Note: the PDK is modified. The flow below ran on ASAP7 with modified .lib files, in which the cells' delays, pin capacitances and power were randomly rescaled. The results are therefore not those of the original ASAP7. The other PDK files (.lef, .gds, wire RC) are unchanged.

## config.mk

```make
export PLATFORM = asap7
export DESIGN_NAME = moore_seq_tx
export DESIGN_NICKNAME = d
export VERILOG_FILES = /design/src/rtl/seq_pkg.sv /design/src/rtl/seq_bit_counter.sv /design/src/rtl/moore_seq_tx.sv
export SDC_FILE = /design/constraint.sdc
export NUM_CORES = 1
export LEC_CHECK = 0
export BUFFER_PORTS_ARGS = -buffer_cell BUFx2_ASAP7_75t_R
export CAP_MARGIN = 40
export CORE_AREA = 1 1 6.6 6.8
export CORNER = WC
export CTS_BUF_LIST = BUFx8_ASAP7_75t_R
export CTS_CLUSTER_SIZE = 10
export DETAILED_ROUTE_END_ITERATION = 12
export DIE_AREA = 0 0 7.6 7.8
export PLACE_DENSITY_LB_ADDON = 0.05
export SLEW_MARGIN = 20
export SYNTH_ARGS = -nofsm -noshare
export SYNTH_HDL_FRONTEND = slang
export SYNTH_SLANG_ARGS = --single-unit
export WC_NLDM_LIB_FILES = /design/modified/asap7sc7p5t_AO_RVT_SS_nldm_211120.lib /design/modified/asap7sc7p5t_INVBUF_RVT_SS_nldm_220122.lib /design/modified/asap7sc7p5t_OA_RVT_SS_nldm_211120.lib /design/modified/asap7sc7p5t_SIMPLE_RVT_SS_nldm_211120.lib /design/modified/asap7sc7p5t_SEQ_RVT_SS_nldm_220123.lib
```

## constraint.sdc

```tcl
# times in ps, capacitances in fF
create_clock -name clk -period 480 [get_ports clk]
set_clock_uncertainty 20 [all_clocks]
set_input_delay 96 -clock clk [delete_from_list [all_inputs] [get_ports clk]]
set_output_delay 96 -clock clk [all_outputs]
set_load 1 [all_outputs]
```

## src/rtl/seq_pkg.sv

```systemverilog
// Shared definitions for the serial pattern transmitter and its detector benches.
// Provides: state_t (2-bit FSM encoding), PAT_1100 default pattern,
//           cnt_w() helper that sizes a modulo-N counter (minimum 1 bit).
package seq_pkg;

  // Transmitter FSM states.
  typedef enum logic [1:0] {
    S_IDLE  = 2'd0,
    S_SHIFT = 2'd1,
    S_GAP   = 2'd2,
    S_DONE  = 2'd3
  } state_t;

  // Default pattern; the detector benches look for the same sequence.
  localparam logic [3:0] PAT_1100 = 4'b1100;

  // Bits needed to count 0..n-1. A modulo-1 counter still needs one bit of storage.
  function automatic int cnt_w(input int n);
    return (n > 1) ? $clog2(n) : 1;
  endfunction

endpackage

```

## src/rtl/seq_bit_counter.sv

```systemverilog
// Modulo-N up-counter with synchronous clear, enable and terminal-count flag.
// Ports: clk, reset (sync, active-high), clr, en in; cnt (0..N-1) and tc (cnt==N-1) out.
// Wraps from N-1 to 0, so non-power-of-two N never visits the unused codes.
module seq_bit_counter
  import seq_pkg::*;
#(
  parameter int N  = 4,
  parameter int CW = cnt_w(N)
) (
  input  logic          clk,
  input  logic          reset,
  input  logic          clr,
  input  logic          en,
  output logic [CW-1:0] cnt,
  output logic          tc
);

  assign tc = (cnt == CW'(N - 1));

  always_ff @(posedge clk) begin
    if (reset || clr) begin
      cnt <= '0;
    end else if (en) begin
      cnt <= tc ? '0 : cnt + 1'b1;
    end
  end

endmodule

```

## src/rtl/moore_seq_tx.sv

```systemverilog
// Serial pattern transmitter: shifts a WIDTH-bit pattern out MSB-first, repeat_n times,
// with GAP idle cycles between repetitions. All outputs are flops loaded from next-state.
// Ports: clk, reset (sync, active-high), start/pattern/repeat_n in;
//        out, valid, ready, busy, done out.
module moore_seq_tx
  import seq_pkg::*;
#(
  parameter int WIDTH = 4,
  parameter int CNT_W = 4,
  parameter int GAP   = 0
) (
  input  logic             clk,
  input  logic             reset,
  input  logic             start,
  input  logic [WIDTH-1:0] pattern,
  input  logic [CNT_W-1:0] repeat_n,
  output logic             out,
  output logic             valid,
  output logic             ready,
  output logic             busy,
  output logic             done
);

  localparam int BW = cnt_w(WIDTH);

  state_t           state, nxt_state;
  logic [WIDTH-1:0] pat_q, nxt_pat;
  logic [CNT_W-1:0] rep_cnt, nxt_rep;
  logic [BW-1:0]    bit_cnt, nxt_idx;
  logic             bit_tc;
  logic             gap_tc;
  logic             nxt_bit;

  // Bit index within the current repetition; cleared while idle, wraps at WIDTH-1.
  seq_bit_counter #(.N(WIDTH)) u_bit_cnt (
    .clk   (clk),
    .reset (reset),
    .clr   (state == S_IDLE),
    .en    (state == S_SHIFT),
    .cnt   (bit_cnt),
    .tc    (bit_tc)
  );

  // Idle-gap length counter, only present when a gap is configured.
  generate
    if (GAP > 0) begin : g_gap
      logic [cnt_w(GAP)-1:0] unused_gap_cnt;
      seq_bit_counter #(.N(GAP)) u_gap_cnt (
        .clk   (clk),
        .reset (reset),
        .clr   (state == S_IDLE),
        .en    (state == S_GAP),
        .cnt   (unused_gap_cnt),
        .tc    (gap_tc)
      );
    end else begin : g_no_gap
      assign gap_tc = 1'b1;
    end
  endgenerate

  // Next-state logic. nxt_idx is the bit index that will be on the wire next
  // cycle; it mirrors the counter's own wrap so the output flop can be loaded
  // one cycle ahead and stay a pure register.
  always_comb begin
    nxt_state = state;
    nxt_pat   = pat_q;
    nxt_rep   = rep_cnt;
    nxt_idx   = '0;
    case (state)
      S_IDLE: begin
        if (start) begin
          nxt_pat   = pattern;
          nxt_rep   = repeat_n;
          nxt_state = (repeat_n != '0) ? S_SHIFT : S_DONE;
        end
      end
      S_SHIFT: begin
        if (!bit_tc) begin
          nxt_idx = bit_cnt + 1'b1;
        end else if (rep_cnt > CNT_W'(1)) begin
          nxt_rep   = rep_cnt - 1'b1;
          nxt_state = (GAP > 0) ? S_GAP : S_SHIFT;
        end else begin
          // Final repetition; guard keeps the counter from underflowing.
          nxt_rep   = (rep_cnt != '0) ? rep_cnt - 1'b1 : '0;
          nxt_state = S_DONE;
        end
      end
      S_GAP: begin
        if (gap_tc) nxt_state = S_SHIFT;
      end
      S_DONE: begin
        nxt_state = S_IDLE;
      end
      default: begin
        nxt_state = S_IDLE;
      end
    endcase
  end

  // MSB-first: index 0 selects pattern bit WIDTH-1.
  assign nxt_bit = nxt_pat[(WIDTH - 1) - int'(nxt_idx)];

  always_ff @(posedge clk) begin
    if (reset) begin
      state   <= S_IDLE;
      pat_q   <= '0;
      rep_cnt <= '0;
      out     <= 1'b0;
      valid   <= 1'b0;
      busy    <= 1'b0;
      done    <= 1'b0;
      ready   <= 1'b1;
    end else begin
      state   <= nxt_state;
      pat_q   <= nxt_pat;
      rep_cnt <= nxt_rep;
      valid   <= (nxt_state == S_SHIFT);
      out     <= (nxt_state == S_SHIFT) && nxt_bit;
      busy    <= (nxt_state == S_SHIFT) || (nxt_state == S_GAP);
      done    <= (nxt_state == S_DONE);
      ready   <= (nxt_state == S_IDLE);
    end
  end

endmodule
```

## asap7_excerpts/config.mk

```make
# Some lines of asap7/config.mk
# The design's config.mk overrides what is set with ?=.
export DONT_USE_CELLS          = *x1p*_ASAP7* *xp*_ASAP7*
export DONT_USE_CELLS          += SDF* ICG*
export MIN_ROUTING_LAYER       ?= M2
export MIN_CLK_ROUTING_LAYER   ?= M4
export MAX_ROUTING_LAYER       ?= M7
```

## asap7_excerpts/tech.lef

```lef
# Some lines of asap7/lef/asap7_tech_1x_201209.lef
LAYER M2
  TYPE ROUTING ;
  DIRECTION HORIZONTAL ;
  WIDTH 0.018 ;
  PITCH 0.045 0.036 ;
END M2
LAYER M3
  TYPE ROUTING ;
  DIRECTION VERTICAL ;
  PITCH 0.036 ;
  WIDTH 0.018 ;
END M3
LAYER M4
  TYPE ROUTING ;
  DIRECTION HORIZONTAL ;
  PITCH 0.048 ;
  WIDTH 0.024 ;
END M4
LAYER M5
  TYPE ROUTING ;
  DIRECTION VERTICAL ;
  PITCH 0.048 ;
  WIDTH 0.024 ;
END M5
LAYER M6
  TYPE ROUTING ;
  DIRECTION HORIZONTAL ;
  PITCH 0.064 ;
  WIDTH 0.032 ;
END M6
LAYER M7
  TYPE ROUTING ;
  DIRECTION VERTICAL ;
  PITCH 0.064 ;
  WIDTH 0.032 ;
  TYPE ROUTING ;
  DIRECTION VERTICAL ;
END M7
# Some lines of asap7/lef/asap7sc7p5t_28_R_1x_220121a.lef
SITE asap7sc7p5t
  CLASS CORE ;
  SIZE 0.054 BY 0.270 ;
END asap7sc7p5t
```

## asap7_excerpts/setRC.tcl

```tcl
# Some lines of asap7/setRC.tcl
# Resistance in kohm and capacitance in fF, per um of wire. Final timing uses extracted values instead.
set_layer_rc -layer M2 -resistance 4.62311E-02 -capacitance 1.84542E-01
set_layer_rc -layer M3 -resistance 3.63251E-02 -capacitance 1.53955E-01
set_layer_rc -layer M4 -resistance 2.03083E-02 -capacitance 1.89434E-01
set_layer_rc -layer M5 -resistance 1.93005E-02 -capacitance 1.71593E-01
set_layer_rc -layer M6 -resistance 1.18619E-02 -capacitance 1.76146E-01
set_layer_rc -layer M7 -resistance 1.25311E-02 -capacitance 1.47030E-01
set_wire_rc -signal -resistance 3.23151E-02 -capacitance 1.73323E-01
set_wire_rc -clock -resistance 5.13971E-02 -capacitance 1.44549E-01
```

## asap7_excerpts/modified/cells.lib

```liberty
/* Modified .lib (not the original ASAP7 values) */
/* An excerpt, not the whole library; the values are the modified ones that the flow read. Cells:
   for some kinds of gate, the type with the most instances after synthesis (run 1). It also covers
   part of the worst setup path after synthesis (run 1). Some of that path's arcs have their delay
   table, with only the index points near the path's slews and loads. Of an arc's conditions, only
   those that set its delay on the path are kept. The other tables are samples, cut to their first
   index points. All files have the units and conditions of the first. Other cells, attributes and
   tables are omitted. */
/* /design/modified/asap7sc7p5t_AO_RVT_SS_nldm_211120.lib (modified) */
library (asap7sc7p5t_AO_RVT_SS_nldm_211120) {
  delay_model : table_lookup;
  capacitive_load_unit (1,ff);
  leakage_power_unit : "1pW";
  time_unit : "1ps";
  voltage_unit : "1V";
  nom_voltage : 0.63;
  lu_table_template (delay_template_7x7_x1) {
    variable_1 : input_net_transition;
    variable_2 : total_output_net_capacitance;
  }
  cell (AO21x1_ASAP7_75t_R) {
    area : 0.08748;
    leakage_power () {
      value : 1515.79;
    }
    pin (Y) {
      direction : output;
      function : "(A1 * A2) + (B)";
      timing () {
        related_pin : "A1";
        timing_sense : positive_unate;
        timing_type : combinational;
        cell_rise (delay_template_7x7_x1) {
          index_1 ("5, 10");
          index_2 ("0.72, 1.44");
          values ( \
            "32.3801, 39.2704", \
            "34.0371, 40.9315" \
          );
        }
      }
    }
    pin (A1) {
      direction : input;
      capacitance : 0.463055;
      rise_capacitance : 0.463055;
      fall_capacitance : 0.456354;
    }
    pin (A2) {
      direction : input;
      capacitance : 0.475427;
      rise_capacitance : 0.475213;
      fall_capacitance : 0.475427;
    }
    pin (B) {
      direction : input;
      capacitance : 0.476227;
      rise_capacitance : 0.472807;
      fall_capacitance : 0.476227;
    }
  }
}
/* /design/modified/asap7sc7p5t_INVBUF_RVT_SS_nldm_220122.lib (modified) */
library (asap7sc7p5t_INVBUF_RVT_SS_nldm_211120) {
  lu_table_template (delay_template_7x7_x1) {
    variable_1 : input_net_transition;
    variable_2 : total_output_net_capacitance;
  }
  cell (BUFx3_ASAP7_75t_R) {
    area : 0.08748;
    leakage_power () {
      value : 3111.74;
    }
    pin (Y) {
      direction : output;
      function : "A";
      timing () {
        related_pin : "A";
        timing_sense : positive_unate;
        timing_type : combinational;
        cell_rise (delay_template_7x7_x1) {
          index_1 ("5, 10");
          index_2 ("1.44, 2.88, 5.76");
          values ( \
            "16.8576, 19.8021, 25.0212", \
            "18.2401, 21.1721, 26.4013" \
          );
        }
      }
    }
    pin (A) {
      direction : input;
      capacitance : 0.534813;
      rise_capacitance : 0.534767;
      fall_capacitance : 0.534813;
    }
  }
  cell (INVx1_ASAP7_75t_R) {
    area : 0.04374;
    leakage_power () {
      value : 685.943;
    }
    pin (Y) {
      direction : output;
      function : "!A";
      timing () {
        related_pin : "A";
        timing_sense : negative_unate;
        timing_type : combinational;
        cell_rise (delay_template_7x7_x1) {
          index_1 ("5, 10, 20");
          index_2 ("0.72, 1.44");
          values ( \
            "11.8239, 17.4017", \
            "13.9295, 19.5459", \
            "18.0999, 23.8343" \
          );
        }
      }
    }
    pin (A) {
      direction : input;
      capacitance : 0.648218;
      rise_capacitance : 0.648218;
      fall_capacitance : 0.647485;
    }
  }
}
/* /design/modified/asap7sc7p5t_OA_RVT_SS_nldm_211120.lib (modified) */
library (asap7sc7p5t_OA_RVT_SS_nldm_211120) {
  lu_table_template (delay_template_7x7_x1) {
    variable_1 : input_net_transition;
    variable_2 : total_output_net_capacitance;
  }
  power_lut_template (power_template_7x7_x1) {
    variable_1 : input_transition_time;
    variable_2 : total_output_net_capacitance;
  }
  cell (OA211x2_ASAP7_75t_R) {
    area : 0.11664;
    pin (Y) {
      direction : output;
      function : "(A1 * B * C) + (A2 * B * C)";
      timing () {
        related_pin : "B";
        timing_sense : positive_unate;
        timing_type : combinational;
        when : "(A1 * !A2 * C)";
        cell_rise (delay_template_7x7_x1) {
          index_1 ("40, 80, 160");
          index_2 ("1.44, 2.88, 5.76");
          values ( \
            "45.6807, 51.8516, 62.2254", \
            "54.0921, 60.3468, 70.8212", \
            "66.0354, 72.5329, 83.1941" \
          );
        }
      }
    }
    pin (A1) {
      direction : input;
      capacitance : 0.533971;
      rise_capacitance : 0.531064;
      fall_capacitance : 0.533971;
    }
    pin (A2) {
      direction : input;
      capacitance : 0.568056;
      rise_capacitance : 0.568056;
      fall_capacitance : 0.567525;
    }
    pin (B) {
      direction : input;
      capacitance : 0.430632;
      rise_capacitance : 0.430632;
      fall_capacitance : 0.424723;
    }
    pin (C) {
      direction : input;
      capacitance : 0.442684;
      rise_capacitance : 0.442684;
      fall_capacitance : 0.434557;
    }
  }
  cell (OA21x2_ASAP7_75t_R) {
    area : 0.10206;
    leakage_power () {
      value : 4217.7;
    }
    pin (Y) {
      direction : output;
      function : "(A1 * B) + (A2 * B)";
      timing () {
        related_pin : "A1";
        timing_sense : positive_unate;
        timing_type : combinational;
        cell_rise (delay_template_7x7_x1) {
          index_1 ("5, 10, 20, 40");
          index_2 ("1.44, 2.88");
          values ( \
            "28.6874, 34.1995", \
            "30.142, 35.6617", \
            "33.4217, 38.915", \
            "39.636, 45.1101" \
          );
        }
      }
      internal_power () {
        related_pin : "B";
        when : "(!A1 * A2)";
        rise_power (power_template_7x7_x1) {
          index_1 ("5, 10");
          index_2 ("1.44, 2.88");
          values ( \
            "0.195469, 0.204055", \
            "0.192734, 0.201018" \
          );
        }
      }
    }
    pin (A1) {
      direction : input;
      capacitance : 0.605346;
      rise_capacitance : 0.599831;
      fall_capacitance : 0.605346;
    }
    pin (A2) {
      direction : input;
      capacitance : 0.64065;
      rise_capacitance : 0.64065;
      fall_capacitance : 0.639731;
    }
    pin (B) {
      direction : input;
      capacitance : 0.627297;
      rise_capacitance : 0.627297;
      fall_capacitance : 0.620145;
    }
  }
}
/* /design/modified/asap7sc7p5t_SIMPLE_RVT_SS_nldm_211120.lib (modified) */
library (asap7sc7p5t_SIMPLE_RVT_SS_nldm_211120) {
  lu_table_template (delay_template_7x7_x1) {
    variable_1 : input_net_transition;
    variable_2 : total_output_net_capacitance;
  }
  power_lut_template (power_template_7x7_x1) {
    variable_1 : input_transition_time;
    variable_2 : total_output_net_capacitance;
  }
  cell (AND2x2_ASAP7_75t_R) {
    area : 0.08748;
    leakage_power () {
      value : 3071.51;
    }
    pin (Y) {
      direction : output;
      function : "(A * B)";
      timing () {
        related_pin : "A";
        timing_sense : positive_unate;
        timing_type : combinational;
        cell_rise (delay_template_7x7_x1) {
          index_1 ("5, 10, 20");
          index_2 ("1.44, 2.88, 5.76");
          values ( \
            "24.6485, 29.5908, 38.2957", \
            "25.8906, 30.8305, 39.5414", \
            "28.1724, 33.0969, 41.8052" \
          );
        }
      }
    }
    pin (A) {
      direction : input;
      capacitance : 0.402746;
      rise_capacitance : 0.402746;
      fall_capacitance : 0.393439;
    }
    pin (B) {
      direction : input;
      capacitance : 0.441349;
      rise_capacitance : 0.440899;
      fall_capacitance : 0.441349;
    }
  }
  cell (NAND2x1_ASAP7_75t_R) {
    area : 0.08748;
    leakage_power () {
      value : 826.119;
    }
    pin (Y) {
      direction : output;
      function : "(!A) + (!B)";
    }
    pin (A) {
      direction : input;
      capacitance : 0.952646;
      rise_capacitance : 0.952646;
      fall_capacitance : 0.919193;
    }
    pin (B) {
      direction : input;
      capacitance : 0.952177;
      rise_capacitance : 0.952083;
      fall_capacitance : 0.952177;
    }
  }
  cell (NAND2x2_ASAP7_75t_R) {
    area : 0.1458;
    pin (Y) {
      direction : output;
      function : "(!A) + (!B)";
      timing () {
        related_pin : "B";
        timing_sense : negative_unate;
        timing_type : combinational;
        cell_rise (delay_template_7x7_x1) {
          index_1 ("40, 80");
          index_2 ("1.44, 2.88, 5.76, 11.52");
          values ( \
            "26.9918, 34.3099, 45.8024, 67.3611", \
            "35.9946, 45.822, 61.3017, 84.767" \
          );
        }
      }
    }
    pin (A) {
      direction : input;
      capacitance : 1.84496;
      rise_capacitance : 1.84496;
      fall_capacitance : 1.78224;
    }
    pin (B) {
      direction : input;
      capacitance : 1.96828;
      rise_capacitance : 1.96828;
      fall_capacitance : 1.9659;
    }
  }
  cell (NOR2x1_ASAP7_75t_R) {
    area : 0.08748;
    leakage_power () {
      value : 1636.56;
    }
    pin (Y) {
      direction : output;
      function : "(!A * !B)";
      timing () {
        related_pin : "A";
        timing_sense : negative_unate;
        timing_type : combinational;
        cell_rise (delay_template_7x7_x1) {
          index_1 ("5, 10");
          index_2 ("0.72, 1.44, 2.88");
          values ( \
            "12.6897, 16.9213, 25.2921", \
            "14.1749, 18.4379, 26.8431" \
          );
        }
      }
      internal_power () {
        related_pin : "B";
        rise_power (power_template_7x7_x1) {
          index_1 ("5, 10");
          index_2 ("0.72, 1.44");
          values ( \
            "0.245316, 0.248887", \
            "0.238739, 0.243022" \
          );
        }
      }
    }
    pin (A) {
      direction : input;
      capacitance : 0.949607;
      rise_capacitance : 0.922223;
      fall_capacitance : 0.949607;
    }
    pin (B) {
      direction : input;
      capacitance : 0.965211;
      rise_capacitance : 0.965211;
      fall_capacitance : 0.96347;
    }
  }
  cell (OR3x1_ASAP7_75t_R) {
    area : 0.08748;
    leakage_power () {
      value : 1994.89;
    }
    pin (Y) {
      direction : output;
      function : "(A) + (B) + (C)";
    }
    pin (A) {
      direction : input;
      capacitance : 0.444835;
      rise_capacitance : 0.444835;
      fall_capacitance : 0.444236;
    }
    pin (B) {
      direction : input;
      capacitance : 0.413831;
      rise_capacitance : 0.40849;
      fall_capacitance : 0.413831;
    }
    pin (C) {
      direction : input;
      capacitance : 0.414253;
      rise_capacitance : 0.407017;
      fall_capacitance : 0.414253;
    }
  }
  cell (OR4x2_ASAP7_75t_R) {
    area : 0.11664;
    pin (Y) {
      direction : output;
      function : "(A) + (B) + (C) + (D)";
      timing () {
        related_pin : "D";
        timing_sense : positive_unate;
        timing_type : combinational;
        cell_fall (delay_template_7x7_x1) {
          index_1 ("80, 160");
          index_2 ("1.44, 2.88, 5.76, 11.52");
          values ( \
            "107.089, 116.619, 131.407, 155.167", \
            "117.707, 127.656, 143.004, 167.356" \
          );
        }
      }
    }
    pin (A) {
      direction : input;
      capacitance : 0.447448;
      rise_capacitance : 0.447448;
      fall_capacitance : 0.445127;
    }
    pin (B) {
      direction : input;
      capacitance : 0.411292;
      rise_capacitance : 0.406623;
      fall_capacitance : 0.411292;
    }
    pin (C) {
      direction : input;
      capacitance : 0.409371;
      rise_capacitance : 0.403865;
      fall_capacitance : 0.409371;
    }
    pin (D) {
      direction : input;
      capacitance : 0.423861;
      rise_capacitance : 0.416291;
      fall_capacitance : 0.423861;
    }
  }
}
/* /design/modified/asap7sc7p5t_SEQ_RVT_SS_nldm_220123.lib (modified) */
library (asap7sc7p5t_SEQ_RVT_SS_nldm_220123) {
  lu_table_template (delay_template_7x7) {
    variable_1 : input_net_transition;
    variable_2 : total_output_net_capacitance;
  }
  power_lut_template (passive_power_template_7x1) {
    variable_1 : input_transition_time;
  }
  cell (DFFHQNx1_ASAP7_75t_R) {
    area : 0.2916;
    leakage_power () {
      value : 3211.2;
    }
    pin (QN) {
      direction : output;
      function : "IQN";
      timing () {
        related_pin : "CLK";
        timing_sense : non_unate;
        timing_type : rising_edge;
        cell_fall (delay_template_7x7) {
          index_1 ("5, 10, 20");
          index_2 ("2.88, 5.76");
          values ( \
            "109.299, 132.336", \
            "111.503, 134.547", \
            "115.87, 138.924" \
          );
        }
      }
    }
    pin (CLK) {
      direction : input;
      capacitance : 0.433239;
      rise_capacitance : 0.43317;
      fall_capacitance : 0.433239;
      internal_power () {
        when : "(!D * !QN)";
        fall_power (passive_power_template_7x1) {
          index_1 ("5, 10, 20");
          values ( \
            "0.546075, 0.543531, 0.538573" \
          );
        }
      }
    }
    pin (D) {
      direction : input;
      capacitance : 0.508984;
      rise_capacitance : 0.508984;
      fall_capacitance : 0.503097;
    }
    ff (IQN,IQNN) {
      clocked_on : "CLK";
      next_state : "!D";
    }
  }
}
```

(results with the modified .lib)
## Word level (Yosys, flattened, before mapping)

Index checks and enable logic that the tools add are counted.

| operators by class | value |
|---|---|
| add/subtract/negate cells | 3 |
| multipliers | 0 |
| div/mod/pow operators | 0 |
| order comparisons | 2 |
| equality and inequality tests | 9 |
| shifts and indexed selects | 0 |
| mux-type cells | 17 |
| bitwise logic cells | 0 |
| reductions and logical operators | 9 |

Operators with widths:

| kind | number |
|---|---|
| $mux W4 | 6 |
| $mux W2 | 6 |
| $eq A2 B2 Y1 const B | 5 |
| $pmux W2 S4 | 1 |
| $pmux W4 S2 | 1 |
| $reduce_bool A4 Y1 | 2 |
| $eq A2 B1 Y1 const B | 2 |
| $gt A4 B1 Y1 const B | 1 |
| $logic_not A2 Y1 | 2 |
| $lt A3 B4 Y1 const B | 1 |
| $ne A2 B2 Y1 const B | 2 |
| $sub A4 B1 Y4 const B | 1 |
| $reduce_and A3 Y1 | 1 |
| $sub A2 B2 Y3 const A | 1 |
| $add A2 B1 Y2 const B | 1 |
| $bmux W1 S2 | 1 |
| $logic_or A1 B1 Y1 | 2 |
| $mux W1 | 2 |
| $reduce_bool A2 Y1 | 1 |
| $logic_and A1 B1 Y1 | 1 |

| storage, ports and cells | value |
|---|---|
| bits in registers | 17 |
| latch bits | 0 |
| bits in writable memories | 0 |
| memory bits (read-only) | 0 |
| input port bits | 11 |
| output and inout port bits | 5 |
| word-level logic and storage cells | 49 |
| memories kept | 0 |

## Logic depth before layout (Yosys ltp)

Gate-level depths: netlist (run 1).

| depth | value |
|---|---|
| word-level depth | 8 |
| mapped depth | 7 |
| mapped depth without buffers | 5 |

## Cells and area by module

From an unflattened synthesis (run 1), not the netlist that was laid out.

| unflattened totals | value |
|---|---|
| cells, all modules | 104 |
| area total of the unflattened synthesis | 12.787 sq um |

By module, submodules not included:

| module | times used | cells an instance | area an instance (sq um) | seq. area each (sq um) |
|---|---|---|---|---|
| moore_seq_tx | 1 | 92 | 11.314 | 3.791 |
| seq_bit_counter | 1 | 12 | 1.473 | 0.583 |

## Worst setup path after synthesis (run 1)

No wires, ideal clock.

| path | value |
|---|---|
| path kind | flip-flop to flip-flop |
| from | reg state[0] |
| to | reg rep_cnt[2] |
| library setup time | 34.3 ps |
| arrival | 363.2 ps |
| required time | 425.7 ps |
| slack | 62.6 ps |
| cell stages (with the launch flop) | 5 |
| path buffers | 0 |
| clock period less this slack | 417.4 ps |
| cell sequence | DFFHQNx1 > OR4x2 > NAND2x2 > OA211x2 > OA21x2 |

| on the way | value |
|---|---|
| word-level cells in the longest chain between the ends | 3 |
| elaborated cells on any way between the ends | 7 |
| classes of those cells | eq/ne: 3; mux: 1; reduce/logical: 3 |

RTL lines:

| element | line | RTL |
|---|---|---|
| start: declaration | moore_seq_tx.sv:26 | `state_t state, nxt_state;` |
| start signal: assignment | moore_seq_tx.sv:115 | `state <= nxt_state;` |
| $eq A2 B1 Y1 / $logic_not A2 Y1 (equally long branches) | moore_seq_tx.sv:69 | `case (state)` |
| $ne A2 B2 Y1 (no line) / $reduce_bool A2 Y1 (equally long branches) | - |  |
| $reduce_and A3 Y1 (no line) | - |  |
| end signal: assignment | moore_seq_tx.sv:117 | `rep_cnt <= nxt_rep;` |
| end: declaration | moore_seq_tx.sv:28 | `logic [CNT_W-1:0] rep_cnt, nxt_rep;` |

Parallel ways exist; a longest one is shown, timed or not.
A chain may end at the register's enable or synchronous reset.

## Cells and area after synthesis (run 1), for the excerpt's cell types

Instances and area:

| cell type | number | total area (sq um) |
|---|---|---|
| DFFHQNx1 | 15 | 4.374 |
| INVx1 | 10 | 0.437 |
| NOR2x1 | 9 | 0.787 |
| OA21x2 | 6 | 0.612 |
| AND2x2 | 6 | 0.525 |
| OA211x2 | 5 | 0.583 |
| AO21x1 | 5 | 0.437 |
| NAND2x1 | 5 | 0.437 |
| OR3x1 | 4 | 0.350 |
| BUFx3 | 3 | 0.262 |
| OR4x2 | 2 | 0.233 |
| NAND2x2 | 1 | 0.146 |
| other types (10) | 18 | 2.289 |
| total | 89 | 11.474 |

## Cell delays on the worst setup path before layout (run 1)

No wires, ideal clock.

| start of the path | value |
|---|---|
| path kind | flip-flop to flip-flop |
| clock arrival at the launching flip-flop | 0.0 ps |

Arc by arc:

| cell type | arc | edges | input transition (ps) | load capacitance (fF) | cell delay (ps) | output arrival (ps) |
|---|---|---|---|---|---|---|
| DFFHQNx1 | CLK to QN | rise to fall | 0.0 | 5.31 | 126.5 | 126.5 |
| OR4x2 | D to Y | fall to fall | 93.7 | 3.04 | 119.3 | 245.8 |
| NAND2x2 | B to Y | fall to rise | 48.7 | 4.27 | 42.8 | 288.6 |
| OA211x2 | B to Y | rise to rise | 57.9 | 0.60 | 45.8 | 334.4 |
| OA21x2 | A1 to Y | rise to rise | 16.6 | 0.51 | 28.8 | 363.2 |

| end of the path | value |
|---|---|
| arrival | 363.2 ps |
| required time | 425.7 ps |
| slack | 62.6 ps |

(results with the modified .lib)
==> impl_metrics.env, run 1 <==
export IMPL_hold_viol=0
export IMPL_die_h_um=7.80
export IMPL_numCtsBuffers=3
export IMPL_layout_common_cells="DFFHQNx1, BUFx2, INVx1"
export IMPL_rrSetupSlack_ps=41
export IMPL_std_cell_rows=21
export IMPL_dr_pass1_iters=3
export IMPL_setup_ws_ps=41.2
export IMPL_route_vias_total=815
export IMPL_critical_path_class="reg -> reg"
export IMPL_crit_path_start_kind="flop"
export IMPL_clockBufferDepth=2
export IMPL_hold_buffers=0
export IMPL_crit_fanout=7
export IMPL_crit_chain="BUFx3, AND3x1, NOR2x1, OA211x2, OA33x2, OA21x2"
export IMPL_slowest_delay_ps=136
export IMPL_port_buffers=15
export IMPL_fin_nets=119
export IMPL_powerDensity_nw_per_um2=6150
export IMPL_ctsHtreeMaxLevel=1
export IMPL_hp_start="reset"
export IMPL_yosys_register_bits=15
export IMPL_p_leak_nw=198
export IMPL_ys_types=22
export IMPL_io_pins=16
export IMPL_wire_per_inst_um=1.36
export IMPL_globalplace_congestion=0.467
export IMPL_wirelength_um=203
export IMPL_cp_num_buf_inv=1
export IMPL_core_area_sq_um=31.5
export IMPL_arrival_ps=461
export IMPL_status="finished, final reports clean"
export IMPL_fmax_mhz=2280
export IMPL_critical_path_endpoint_type="flop"
export IMPL_timing_rr_end="out"
export IMPL_track_usage_pct=4.60
export IMPL_min_delay_path_depth=2
export IMPL_post_route_period_util_pct=91.4
export IMPL_grt_pass1_wl_um=335
export IMPL_hpwlAfterDp_um=164
export IMPL_clock_root_buffer="BUFx8"
export IMPL_die_w_um=7.60
export IMPL_rr_worst_depth=6
export IMPL_first_global_vias=775
export IMPL_fillers=171
export IMPL_viasPerCell=5.47
export IMPL_rsz0062_at_grt="false"
export IMPL_fin_setup_tns_ps=0
export IMPL_cts_setup_buffers=0
export IMPL_min_to="done"
export IMPL_cts_tree="done"
export IMPL_clock_sinks=15
export IMPL_crit_family="compound AO/OA/AOI/OAI gates"
export IMPL_r2r_start="done"
export IMPL_drc_errors=0
export IMPL_report_final_slew_viol_count=0
export IMPL_die_area_sq_um=59.3
export IMPL_gr_total_overflow=0
export IMPL_clock_latency_ps=47
export IMPL_dpl_instance_area_sq_um=13.5
export IMPL_drive_above_1_share_pct=42.1
export IMPL_netlist_area_sq_um=11.5
export IMPL_cts_resized=0
export IMPL_critical_path_slowest_cell="DFFHQNx1"
export IMPL_grt_max_degree=9
export IMPL_relSlewSlack_pct=63.3
export IMPL_wl_m4_um=20
export IMPL_setup_viol=0
export IMPL_design_area_sq_um=14.1
export IMPL_yosys_warnings=1
export IMPL_synth_seq_area_share_pct=38.1
export IMPL_clkTransAtPathRegs_ps=15
export IMPL_postRouteAntennaNets=0
export IMPL_worst_pin_slew_ps=117
export IMPL_syn_inst=89
export IMPL_hold_path_class="in -> reg"
export IMPL_crit_required_ps=502
export IMPL_n_antenna_cell=0
export IMPL_initial_core_util_pct=36.4
export IMPL_synth_fp_nets=100
export IMPL_wl_m3_um=91
export IMPL_initialDrtViolationCount=12
export IMPL_area_growth_pct=23.0
export IMPL_dp_slack_ps=39.7
export IMPL_peakVddDrop_mv=3.99
export IMPL_syn_avg_cell_area_sq_um=0.129
export IMPL_drt_m2_wl_um=82
export IMPL_fin_crit_ps=439
export IMPL_drv_cap=0
==> worst max-delay path by stage <==
stage	start	end	slack [ps]	cells past startpoint
floorplan	state[0]	rep_cnt[2]	63	4
global placement	done	out	40	6
detailed placement	done	rep_cnt[2]	40	5
CTS	done	out	40	6
global route	done	out	29	6
finish	done	out	41	6
==> cells in the mapped netlist (all sizes together) <==
library cell	n	share of area (%)
DFFHQN	15	38
INV	11	5.1
NOR2	9	6.9
AND2	6	4.6
AND3	6	4.6
NAND2	6	5.1
OA21	6	5.3
AO21	5	3.8
BUF	5	5.2
OA211	5	5.1
OR3	4	3.0
AOI21	3	3.0
OAI21	2	2.0
OR4	2	2.0
AO221	1	1.3
NAND3	1	2.5
OA33	1	1.3
OR5	1	1.0
==> area by class of cell <==
cell class / count / area, sq um / share of cell area (%)
Clock inverter: 1 / 0.0437 / 0.310
Inverter: 11 / 0.583 / 4.13
Clock buffer: 3 / 0.525 / 3.72
Timing Repair Buffer: 19 / 1.44 / 10.2
Multi-Input combinational cell: 58 / 5.92 / 41.9
Tap cell: 42 / 1.22 / 8.68
Sequential cell: 15 / 4.37 / 31.0
==> state kept, by name (all words and copies together) (netlist names) <==
register       cells
rep_cnt            4
valid              1
state              1
u_bit_cnt.cnt      2
out                1
pat_q              4
done               1
ready              1
==> per-layer routing <==
layer | global-route usage, % | share of wire, % | up-vias
M6 | 0 | 0 | 0
M2 | 9.88 | 40 | 429
M1 | - | - | 337
M4 | 2.07 | 9.9 | 11
M3 | 8.64 | 45 | 38
M7 | 0 | 0 | -
M5 | 2.11 | 4.4 | 0
==> through the flow <==
stage                     cells  hold WS (ps)  power, mW  util [%]
after floorplan              89          92.2     0.0517         -
after global placement      145           101     0.0551      42.9
after detailed placement    145           102     0.0550      42.9
after CTS                   149          51.0     0.0874      44.8
after global routing        149          52.5     0.0890      44.8
final                       149          50.5     0.0868      44.8
==> kinds of logic (layout without fill, tap and decap cells) <==
logic type / count (synthesis) / after routing / share of synthesized area [%]
and+or+nand+nor: 35 / 35 / 29.7
AOI/OAI and AO/OA: 23 / 23 / 21.9
buffers and inverters: 16 / 34 / 10.3
DFF: 15 / 15 / 38.1
==> power by group <==
| group | switching (mW) | total (mW) | internal, mW |
|---|---|---|---|
| registers | 0.00111 | 0.0394 | 0.0383 |
| logic | 0.00621 | 0.0146 | 0.00824 |
| clock network | 0.00985 | 0.0328 | 0.0229 |
| total | 0.0172 | 0.0868 | 0.0694 |
Power figures use the tool's default switching activity.
==> inputs of run 2 (changes only) <==
ABC_AREA = 1   (was not set)
CORE_AREA = 1 1 7 7.2   (was 1 1 6.6 6.8)
DIE_AREA = 0 0 8 8.2   (was 0 0 7.6 7.8)
REMOVE_ABC_BUFFERS = 1   (was not set)
(results with the modified .lib)
==> impl_metrics.env, run 2 <==
export IMPL_yosys_warnings=1
export IMPL_globalplace_congestion=0.458
export IMPL_initialDrtViolationCount=9
export IMPL_r2r_start="state[0]"
export IMPL_grt_use_m3_pct=7.77
export IMPL_yosys_register_bits=15
export IMPL_layout_common_cells="INVx1, DFFHQNx1, BUFx2"
export IMPL_hold_buffers=0
export IMPL_design_area_sq_um=15.6
export IMPL_reg_top3="pat_q: 4 flops, rep_cnt: 4 flops, u_bit_cnt.cnt: 2 flops"
export IMPL_core_area_sq_um=35.3
export IMPL_cts_setup_buffers=0
export IMPL_critical_path_slowest_cell="DFFHQNx1"
export IMPL_area_growth_pct=18.1
export IMPL_drt_m2_wl_um=87
export IMPL_io_pins=16
export IMPL_synth_seq_area_share_pct=33.1
export IMPL_synth_async_reset_ratio_pct=0
export IMPL_numCtsBuffers=3
export IMPL_yosysMostFrequentCell="INVx1"
export IMPL_drc_errors=0
export IMPL_fmax_mhz=2600
export IMPL_grt_pass1_wl_um=338
export IMPL_synth_comb_area_leader="simple AND/OR/NAND/NOR gates"
export IMPL_synth_compound_area_share_pct=15.2
export IMPL_synthTopCellsByArea="DFFHQNx1, NOR3x1, NOR2x1"
export IMPL_synth_adder_area_share_pct=0
export IMPL_status="finished, final reports clean"
export IMPL_final_common_cell="INVx1"
export IMPL_n_antenna_cell=0
export IMPL_cts_tree="done"
export IMPL_slowest_delay_ps=86
export IMPL_hpwlAfterDp_um=165
export IMPL_synthSimpleGateAreaFrac_pct=36.6
export IMPL_wl_m3_um=88
export IMPL_crit_chain="BUFx3, AND3x1, NOR2x2, AO21x1, AOI21x1"
export IMPL_fin_setup_tns_ps=0
export IMPL_peakVddDrop_mv=1.52
export IMPL_route_vias_total=789
export IMPL_crit_path_start_kind="flop"
export IMPL_wl_m4_um=17
export IMPL_m2_usage_pct=8.87
export IMPL_crit_required_ps=482
export IMPL_use_m4_pct=1.84
export IMPL_postRouteAntennaNets=0
export IMPL_die_w_um=8
export IMPL_crit_path_start="state[0]"
export IMPL_std_cell_rows=22
export IMPL_critical_path_endpoint_type="flop"
export IMPL_drv_cap=0
export IMPL_setup_viol=0
export IMPL_synthXorXnorAreaFrac_pct=1.22
export IMPL_grt_most_used_layer="M2"
export IMPL_arrival_ps=387
export IMPL_critical_path_class="reg -> reg"
export IMPL_crit_fanout=10
export IMPL_syn_avg_cell_area_sq_um=0.126
export IMPL_netlist_area_sq_um=13.2
export IMPL_gr_total_overflow=0
export IMPL_clock_sinks=15
export IMPL_p_leak_nw=204
export IMPL_ctsHtreeMaxLevel=1
export IMPL_fin_nets=134
export IMPL_rsz0062_at_grt="false"
export IMPL_hold_viol=0
export IMPL_relSlewSlack_pct=60.5
export IMPL_fin_crit_ps=385
export IMPL_ys_flop_type="DFFHQNx1"
export IMPL_track_usage_pct=4.21
export IMPL_viasPerCell=4.75
export IMPL_hp_start="reset"
export IMPL_cp_num_buf_inv=1
export IMPL_synthTopCellsByCount="INVx1, DFFHQNx1, NOR2x1"
export IMPL_clockBufferDepth=2
export IMPL_report_final_slew_viol_count=0
export IMPL_die_area_sq_um=65.6
export IMPL_cts_resized=0
export IMPL_hold_path_class="in -> reg"
export IMPL_first_global_vias=802
export IMPL_ys_types=25
export IMPL_grt_max_degree=11
export IMPL_post_route_period_util_pct=80.2
export IMPL_dr_pass1_iters=2
export IMPL_synth_top_area_cell="DFFHQNx1"
export IMPL_dpl_instance_area_sq_um=15.0
export IMPL_worst_pin_slew_ps=127
export IMPL_wirelength_um=202
export IMPL_wire_per_inst_um=1.22
export IMPL_die_h_um=8.20
export IMPL_port_buffers=15
export IMPL_syn_inst=105
export IMPL_clock_root_buffer="BUFx8"
export IMPL_synth_top_area_share_pct=33.1
export IMPL_initial_core_util_pct=37.4
export IMPL_powerDensity_nw_per_um2=5790
export IMPL_clock_latency_ps=47
export IMPL_clkTransAtPathRegs_ps=15
export IMPL_crit_family="simple AND/OR/NAND/NOR gates"
export IMPL_drive_above_1_share_pct=36.1
[run 2: final timing paths]
path / cells after the start / to / slack [ps]
setup / recovery: 5 / rep_cnt[1] / 95
hold / removal: 2 / done / 63
setup reg to reg: 5 / rep_cnt[1] / 95
hold reg to reg: 3 / pat_q[1] / 106
[run 2: through the flow]
stage / std cells / setup slack [ps] / power, mW / util (%) / hold slack, ps
after global routing: 166 / 74.5 / 0.0928 / 44.2 / 65.6
after floorplan: 101 / 43.2 / 0.0541 / - / 67.1
after CTS: 166 / 90.6 / 0.0912 / 44.2 / 64.8
after global placement: 162 / 86.3 / 0.0584 / 42.5 / 106
after detailed placement: 162 / 84.0 / 0.0585 / 42.5 / 106
final: 166 / 94.9 / 0.0903 / 44.2 / 62.8
[run 2: area by class of cell]
type	instances	area [sq um]
multi-input combinational	64	7.00
clock buffer	3	0.525
timing repair buffer	17	1.27
clock inverter	1	0.0583
tap	44	1.28
fill	191	19.7
sequential	15	4.37
inverter	22	1.08
[run 2: metal layers]
metal	share of wire, %	vias to the layer above
M5	4.5	0
M4	8.4	9
M2	43	395
M3	44	26
M6	0	0
M7	0	-
M1	-	359
[run 2: power breakdown]
group | total, mW | internal (mW) | switching [mW]
Sequential | 0.0397 | 0.0384 | 0.00121
Combinational | 0.0177 | 0.00901 | 0.00856
Clock | 0.0329 | 0.0231 | 0.00980
Total | 0.0903 | 0.0705 | 0.0196
[run 2: kinds of logic after synthesis]
kind of cell	after synthesis
and+or+nand+nor	45
buffers and inverters	26
AOI/OAI and AO/OA	18
DFF	15
xor gates and xnor gates	1
